[config.mk]
export PLATFORM = asap7
export DESIGN_NAME = shift_sequencer
export DESIGN_NICKNAME = d
export VERILOG_FILES = /design/src/rtl/shift_pkg.sv /design/src/rtl/shift_step.sv /design/src/rtl/shift_sequencer.sv
export SDC_FILE = /design/constraint.sdc
export NUM_CORES = 1
export LEC_CHECK = 0
export BUFFER_PORTS_ARGS = -buffer_cell BUFx2_ASAP7_75t_R
export CAP_MARGIN = 20
export CORE_AREA = 0.8 0.8 11.1 6.2
export CORNER = BC
export CTS_BUF_LIST = BUFx8_ASAP7_75t_R
export DETAILED_ROUTE_END_ITERATION = 10
export DIE_AREA = 0 0 11.9 7
export PLACE_DENSITY = 0.75
export SKIP_CTS_REPAIR_TIMING = 1
export SLEW_MARGIN = 20
export SYNTH_ARGS = -nofsm -noshare
export SYNTH_HDL_FRONTEND = slang
export SYNTH_SLANG_ARGS = --single-unit
[constraint.sdc]
# times in ps, capacitances in fF
create_clock -name clk -period 335 [get_ports clk]
set_input_delay 0 -clock clk [delete_from_list [all_inputs] [get_ports clk]]
set_output_delay 0 -clock clk [all_outputs]
set_load 3 [all_outputs]
[src/rtl/shift_pkg.sv]
// shift_pkg: state and direction encodings shared by the shift sequencer and its step stage.
package shift_pkg;
    typedef enum logic [1:0] {
        IDLE  = 2'd0,
        SHIFT = 2'd1,
        DONE  = 2'd2
    } state_t;
    localparam logic SHIFT_RIGHT = 1'b1;
    localparam logic SHIFT_LEFT  = 1'b0;
endpackage

[src/rtl/shift_step.sv]
// shift_step: combinational shift or rotate of DATA_WIDTH bits by 0..STEP_BITS positions.
module shift_step
    import shift_pkg::*;
#(
    parameter int DATA_WIDTH = 8,
    parameter int STEP_BITS  = 2,
    parameter int SW         = $clog2(STEP_BITS + 1)
) (
    input  logic [DATA_WIDTH-1:0] data,
    input  logic [SW-1:0]         amount,
    input  logic                  dir,
    input  logic                  wrap,
    output logic [DATA_WIDTH-1:0] result
);
    logic [2*DATA_WIDTH-1:0] dbl, rot_r, rot_l;
    // Rotation reads the wanted window out of the operand concatenated with itself.
    always_comb begin
        dbl    = {data, data};
        rot_r  = dbl >> amount;
        rot_l  = dbl << amount;
        result = wrap ? ((dir == SHIFT_RIGHT) ? rot_r[DATA_WIDTH-1:0] : rot_l[2*DATA_WIDTH-1:DATA_WIDTH])
                      : ((dir == SHIFT_RIGHT) ? data >> amount : data << amount);
    end
endmodule

[src/rtl/shift_sequencer.sv]
// shift_sequencer: variable-amount shifter that iterates a fixed-width shift stage once per clock
// between a valid/ready request port and a valid/ready result port.
module shift_sequencer
    import shift_pkg::*;
#(
    parameter BLOCK_NAME       = "shift_sequencer",
    parameter int X            = 0,
    parameter int Y            = 0,
    parameter int DX           = 0,
    parameter int DY           = 0,
    parameter ARCHITECTURE     = "BEHAVIORAL",
    parameter int DATA_WIDTH   = 8,
    parameter int AMOUNT_WIDTH = 4,
    parameter int STEP_BITS    = 2
) (
    input  logic                    clk,
    input  logic                    rst_n,
    input  logic                    in_valid,
    output logic                    in_ready,
    input  logic [DATA_WIDTH-1:0]   in_data,
    input  logic [AMOUNT_WIDTH-1:0] in_amount,
    input  logic                    in_dir,
    input  logic                    in_wrap,
    output logic                    out_valid,
    input  logic                    out_ready,
    output logic [DATA_WIDTH-1:0]   out_data,
    output logic                    busy
);
    localparam int SW = $clog2(STEP_BITS + 1);

    state_t                  state;
    logic [DATA_WIDTH-1:0]   data_q, step_result;
    logic [AMOUNT_WIDTH-1:0] remaining;
    logic                    dir_q, wrap_q;
    logic [SW-1:0]           step;

    always_comb step = (32'(remaining) < STEP_BITS) ? SW'(remaining) : SW'(STEP_BITS);

    // Vendor-specific variants are placeholders; only the behavioural stage is implemented.
    if (ARCHITECTURE == "BEHAVIORAL") begin : g_behav
        shift_step #(.DATA_WIDTH(DATA_WIDTH), .STEP_BITS(STEP_BITS), .SW(SW)) u_step (
            .data   (data_q),
            .amount (step),
            .dir    (dir_q),
            .wrap   (wrap_q),
            .result (step_result)
        );
    end else begin : g_vendor
        assign step_result = '0;
    end

    always_ff @(posedge clk or negedge rst_n) begin
        if (!rst_n) begin
            state     <= IDLE;
            in_ready  <= 1'b1;
            out_valid <= 1'b0;
            busy      <= 1'b0;
            out_data  <= '0;
            remaining <= '0;
            data_q    <= '0;
            dir_q     <= SHIFT_LEFT;
            wrap_q    <= 1'b0;
        end else begin
            case (state)
                IDLE: if (in_valid) begin
                    data_q    <= in_data;
                    remaining <= in_amount;
                    dir_q     <= in_dir;
                    wrap_q    <= in_wrap;
                    in_ready  <= 1'b0;
                    busy      <= 1'b1;
                    if (in_amount == '0) begin
                        state     <= DONE;
                        out_valid <= 1'b1;
                        out_data  <= in_data;
                    end else begin
                        state <= SHIFT;
                    end
                end
                SHIFT: begin
                    data_q    <= step_result;
                    remaining <= remaining - AMOUNT_WIDTH'(step);
                    if (32'(remaining) == 32'(step)) begin
                        state     <= DONE;
                        out_valid <= 1'b1;
                        out_data  <= step_result;
                    end
                end
                DONE: if (out_ready) begin
                    state     <= IDLE;
                    out_valid <= 1'b0;
                    busy      <= 1'b0;
                    in_ready  <= 1'b1;
                end
                default: state <= IDLE;
            endcase
        end
    end
endmodule

==> results of run 1 <==
flip-flops by register name, indices dropped and copies added, names as in the netlist:
register,cells
wrap_q,1
busy,1
data_q,8
out_valid,1
remaining,4
dir_q,1
in_ready,1
state,2
out_data,8
cell families (layout without fill, tap and decap cells):
group / count (synthesis) / after routing / share of synthesized area [%]
AND/OR/NAND/NOR: 62 / 62 / 22.89
flip-flops: 27 / 27 / 39.48
other: 1 / 27 / 0.1687
AO/OA/AOI/OAI: 63 / 63 / 27.67
buffers and inverters: 42 / 88 / 9.786
per-stage QoR:
stage	total power (µW)	util, %	instances	setup WS (ps)
finish	928.0	59.78	305	102.9
global route	963.9	59.78	305	95.24
CTS	921.2	56.73	283	104.1
detailed placement	840.9	55.65	279	106.0
global placement	834.1	55.65	279	110.5
floorplan	784.3	-	221	147.0
where the power goes:
part	switching, µW	leakage [µW]	internal [µW]
Clock	38.7	0.000473	41.6
Sequential	74.6	0.00314	214
Combinational	288	0.0120	271
Total	402	0.0156	526
per-layer routing:
layer | wire length, µm | share of wire (%)
M2 | 216 | 40
M7 | 0 | 0
M5 | 14 | 2.6
M6 | 0 | 0
M4 | 52 | 9.6
M3 | 258 | 48
Yosys cell counts:
master	n
AO21x1	10
OA31x2	1
AO32x1	3
INVx3	2
OR3x2	1
AND3x4	1
AND2x2	17
BUFx3	4
DFFASRHQNx1	27
OR4x1	9
AND3x1	8
OA33x2	1
AND4x2	1
OR4x2	1
AND4x1	2
OAI21x1	11
AO22x1	1
NAND2x1	4
OR3x1	10
OA21x2	12
AOI21x1	1
AND3x2	1
OA211x2	9
TIEHIx1	1
NAND3x1	2
OAI22x1	6
BUFx6f	4
INVx2	2
INVx1	29
BUFx2	1
AO221x1	2
NOR2x1	5
AO21x2	6
final cells by class:
cell class / count / area (µm²)
Inverter: 33 / 1.531
Multi-Input combinational cell: 125 / 13.11
Fill cell: 298 / 21.17
Clock inverter: 1 / 0.04374
Tie cell: 27 / 1.181
Sequential cell: 27 / 10.24
Clock buffer: 3 / 0.5249
Timing Repair Buffer: 51 / 3.732
Tap cell: 38 / 1.108
worst min path at each step:
stage | from | to | slack [ps] | cells after the start
6_report | in_data[4] | data_q[4]$_DFFE_PN0P_ | 0.5 | 3
5_1_grt | in_data[4] | data_q[4]$_DFFE_PN0P_ | 0.6 | 3
4_1_cts | rst_n | remaining[1]$_DFFE_PN0P_ | -22 | 1
3_5_place_dp | rst_n | remaining[1]$_DFFE_PN0P_ | 16 | 1
3_3_place_gp | rst_n | remaining[3]$_DFFE_PN0P_ | 16 | 1
2_1_floorplan | rst_n | in_ready$_DFFE_PN1P_ | -26 | 0
worst register-to-register path: stages (launching register included):
cell         delay (ps)
DFFASRHQNx1          70
AND3x4               34
AO32x1               67
INVx1                25
AO22x1               23
cells in the final DEF (no fill, tap or decap):
cell type	n
OR3x1	10
INVx3	2
OR4x1	9
AO221x1	2
NAND3x1	2
AND4x1	2
INVx2	2
AO21x2	6
AND2x2	17
AND4x2	1
TIEHIx1	27
AO32x1	3
OA21x2	12
AND3x2	1
AND3x4	1
BUFx8	3
AO22x1	1
NAND2x1	4
OR3x2	1
OAI22x1	6
BUFx2	50
OA33x2	1
AND3x1	8
OA31x2	1
DFFASRHQNx1	27
OR4x2	1
OAI21x1	11
INVx1	30
NOR2x1	5
BUFx3	1
AOI21x1	1
OA211x2	9
AO21x1	10
==> impl_metrics.yaml, run 1 <==
critical_path:
  rrSetupSlack_ps: 103
  crit_path_end: "out_data[0]$_DFFE_PN0P_"
  worst-path-buf-inv: 1
  cp-start-kind: "flop"
  cp_slowest_stage_delay_ps: 70
  crit_chain: "AND3x4, AO32x1, INVx1, AO22x1"
  worstPathArrival_ps: 256
  crit_fanout: 17
  required_ps: 359
  crit_type: "flop to flop"
  worst_path_max_delay_cell: "DFFASRHQNx1"
  r2r-start: "state[1]$_DFFE_PN0P_"
  endpoint_kind: "flop"
  r2r_end: "out_data[0]$_DFFE_PN0P_"
  ff2ff_path_depth: 4
  startpoint: "state[1]$_DFFE_PN0P_"
  path_delay_family: "compound AO/OA/AOI/OAI gates"
  path_depth: 4
timing:
  fmaxAchievable_mhz: 4308
  hold_slack_ps: 0.4616
  hold_viol: 0
  finalSetupViolations: 0
  rsz0062_at_grt: "no"
  worstMarginPinSlew_ps: 126.1
  drv_slew: 0
  period_needed_ps: 232.1
  tns_ps: 0
  finalCritPeriodShare_pct: 69.29
  skew_ps: 2.064
  slew_headroom_pct: 60.60
logic_synthesis:
  synth_cells: 195
  syn_area_um2: 25.92
  ys_ff_latch: 27
  synth_seq_area_share_pct: 39.48
  avgSynthCellArea_um2: 0.1329
  synth_top_area_share_pct: 39.48
  yosysWarnings: 1
  yosysUniqueCellTypes: 33
  post_synth_main_area_contributors: "DFFASRHQNx1 (39%), AND2x2 (5.7%), OAI21x1 (4.9%)"
  yosysTopAreaCell: "DFFASRHQNx1"
routing:
  drt_iter0_drc: 44
  viasPerCell: 6.846
  dr_total_vias: 2088
  drtPass1Iterations: 4
  drcViolationCount: 0
  drt-total-wl_um: 543
  ant_nets: 0
  detail_route.wl_per_cell_um: 1.780
power_and_ir_drop:
  power.leakage_uw: 0.01561
  max-vdd-ir-drop_mv: 8.744
  power_density_mw_per_mm2: 29500
floorplanning:
  die-area_um2: 83.30
  die_y_um: 7
  start_util_pct: 49.25
  row_count: 19
  die_x_um: 11.90
  ioPinCount: 29
  fp.coreArea_um2: 52.63
placement:
  dp.final_hpwl_um: 389
  io_buffers: 28
  place_congestion: 0.5860
  placed_area_um2: 29.29
clocking:
  cts.clk_slew.worst_paths_ps: 15
  clk_path_buf_depth: 2
  insertion_delay_ps: 36
  htree_levels: 1
  cts_root_buf: "BUFx8"
  cts_made_buffers: 3
  clock-sinks: 27
  cts_tree: "built"
finish:
  synthToLayoutAreaGrowth_pct: 21.37
  fin_area_um2: 31.46
  nets: 286
  drive_above_1_share_pct: 40.82
  antenna_cells: 0
global_route:
  grt_pass1_vias: 1841
  grt_overflow: 0
  grt.m4_usage_pct: 2.304
  m2_usage_pct: 19.98
  grt_pass1_wl_um: 863
  m3_usage_pct: 15.26
  gr-usage-all-layers_pct: 8.103
  top_usage_layer: "M2"
  grt_start_max_net_pins: 28
flow_run:
  maxCapViolCount: 0
outcome:
  status: "complete, no violations"
worst_hold_path:
  min_path_type: "input pin to flop"
Power figures use the tool's default switching activity.
==> run 2, diff against run 1 <==
==> constraint.sdc (replaced) <==
# times in ps, capacitances in fF
create_clock -name clk -period 225 [get_ports clk]
set_input_delay 0 -clock clk [delete_from_list [all_inputs] [get_ports clk]]
set_output_delay 0 -clock clk [all_outputs]
set_load 3 [all_outputs]
==> run 2 against run 1 <==
Net effect:
- the run now ends with negative hold slack unresolved
- non-clock buffer count grew 3
- setup slack lost 87 ps
- largest cell class unchanged
- first-iteration DRC count grew 30%
- register-to-register slack lost 87 ps
- wire length grew 2.4%
- via count grew 3.4%
- clock power grew 48%
- sequential power grew 48%
- global-route usage grew 0.17 points
- worst hold slack lost 1.8 ps
- highest routed layer unchanged
- largest power group unchanged
==> impl_metrics.yaml, run 2 (same netlist as run 1, synthesis figures left out) <==
clocking:
  cts.clk_slew.worst_paths_ps: 17
  clk_path_buf_depth: 2
  cts_made_buffers: 3
  clock-sinks: 27
  htree_levels: 1
  cts_root_buf: "BUFx8"
  cts_tree: "built"
  insertion_delay_ps: 37
global_route:
  gr-usage-all-layers_pct: 8.269
  grt_pass1_vias: 1956
  grt_overflow: 0
  grt_pass1_wl_um: 900
  grt_start_max_net_pins: 28
critical_path:
  r2r-start: "remaining[1]$_DFFE_PN0P_"
  crit_type: "flop to flop"
  startpoint: "remaining[1]$_DFFE_PN0P_"
  crit_fanout: 16
  required_ps: 247
  endpoint_kind: "flop"
  cp-start-kind: "flop"
  worstPathArrival_ps: 232
floorplanning:
  ioPinCount: 29
  die_x_um: 11.90
  die-area_um2: 83.30
  die_y_um: 7
  start_util_pct: 49.25
  row_count: 19
  fp.coreArea_um2: 52.63
finish:
  largest_registers: "data_q: 8 flops, out_data: 8 flops, remaining: 4 flops"
  final_cell_mix: "BUFx2 (48), INVx1 (30), DFFASRHQNx1 (27), TIEHIx1 (27), AND2x2 (17)"
  final_util_pct: 60.44
  drive_above_1_share_pct: 41.48
  final_common_cell: "BUFx2"
  synthToLayoutAreaGrowth_pct: 22.72
  antenna_cells: 0
  nets: 289
timing:
  tns_ps: 0
  drv_slew: 0
  finalSetupViolations: 0
  finalCritPeriodShare_pct: 93.06
  slew_headroom_pct: 73.07
  hold_slack_ps: -1.384
  hold_viol: 4
  fmaxAchievable_mhz: 4776
  rsz0062_at_grt: "no"
  period_needed_ps: 209.4
  skew_ps: 3.059
  worstMarginPinSlew_ps: 86.18
power_and_ir_drop:
  power_uw: 1412
  p_sw_share_pct: 43.08
  pwr-share-clk_pct: 8.5
  internal_power_uw: 803.4
  pwr-share-seq_pct: 30.2
  combPwrFrac_pct: 61.3
  power.leakage_uw: 0.01597
  power_switching_uw: 608.2
  max-vdd-ir-drop_mv: 13.80
  power_density_mw_per_mm2: 44370
routing:
  detail_route.wl_per_cell_um: 1.805
  drcViolationCount: 0
  drtPass1Iterations: 4
  dr_total_vias: 2159
  drt_iter0_drc: 57
  ant_nets: 0
  drt-total-wl_um: 556
  viasPerCell: 7.010
outcome:
  status: "finished, violations left"
  violations: "negative hold slack"
placement:
  place_congestion: 0.6040
  dp.final_hpwl_um: 399.2
  io_buffers: 28
flow_run:
  maxCapViolCount: 0
worst_hold_path:
  min_path_type: "input pin to asynchronous set/reset pin"
[run 2: cell count changes in the layout (fill, tap and decap cells not counted)]
cell	previous run	this run
BUFx2	50	48
BUFx3	1	5
BUFx6f	0	1
[run 2: critical path: stages (launching register included)]
cell and delay [ps]:
DFFASRHQNx1 59, NAND3x1 50, AND2x2 27, OA211x2 20, OA31x2 22, AO21x2 15
[run 2: per-layer routing]
layer,track usage [%],wire [µm]
M7,0,0
M2,19.81,218
M3,16.41,262
M5,1.745,14
M6,0,0
M4,2.402,61
[run 2: final cells by class]
cell class | count | area (µm²)
fillers | 294 | 20.82
repair buffers | 54 | 4.082
clock inverters | 1 | 0.04374
inverters | 33 | 1.531
multi-input cells | 125 | 13.11
tie cells | 27 | 1.181
clock buffers | 3 | 0.5249
well taps | 38 | 1.108
flip-flops and latches | 27 | 10.24
[run 2: worst paths after layout]
path | depth (start not counted) | slack, ps | endpoint
setup / recovery | 5 | 16 | out_data[7]$_DFFE_PN0P_
hold / removal | 5 | -1 | in_ready$_DFFE_PN1P_
setup reg to reg | 5 | 16 | out_data[7]$_DFFE_PN0P_
hold reg to reg | 1 | 39 | out_data[6]$_DFFE_PN0P_
max in group asynchronous | 5 | 182 | out_data[1]$_DFFE_PN0P_
min in group clk | 4 | -0.2 | in_ready$_DFFE_PN1P_
[run 2: through the flow]
stage | cell area [µm²] | setup WS (ps) | std cells | hold WS, ps
2_1_floorplan | 27.06 | 37.01 | 221 | -25.79
3_5_place_dp | 29.79 | 21.77 | 284 | 16.83
5_1_grt | 31.81 | 12.05 | 308 | 0.2380
6_report | 31.81 | 15.61 | 308 | -1.384
3_3_place_gp | 29.79 | 26.38 | 284 | 15.91
4_1_cts | 30.36 | 19.24 | 288 | -21.95
[run 2: power groups by stage]
stage | clock network, µW | registers [µW] | logic, µW
3_3_place_gp | 0 | 428 | 841
4_1_cts | 120 | 426 | 852
2_1_floorplan | 0 | 409 | 759
6_report | 119 | 427 | 866
3_5_place_dp | 0 | 430 | 849
5_1_grt | 125 | 434 | 901
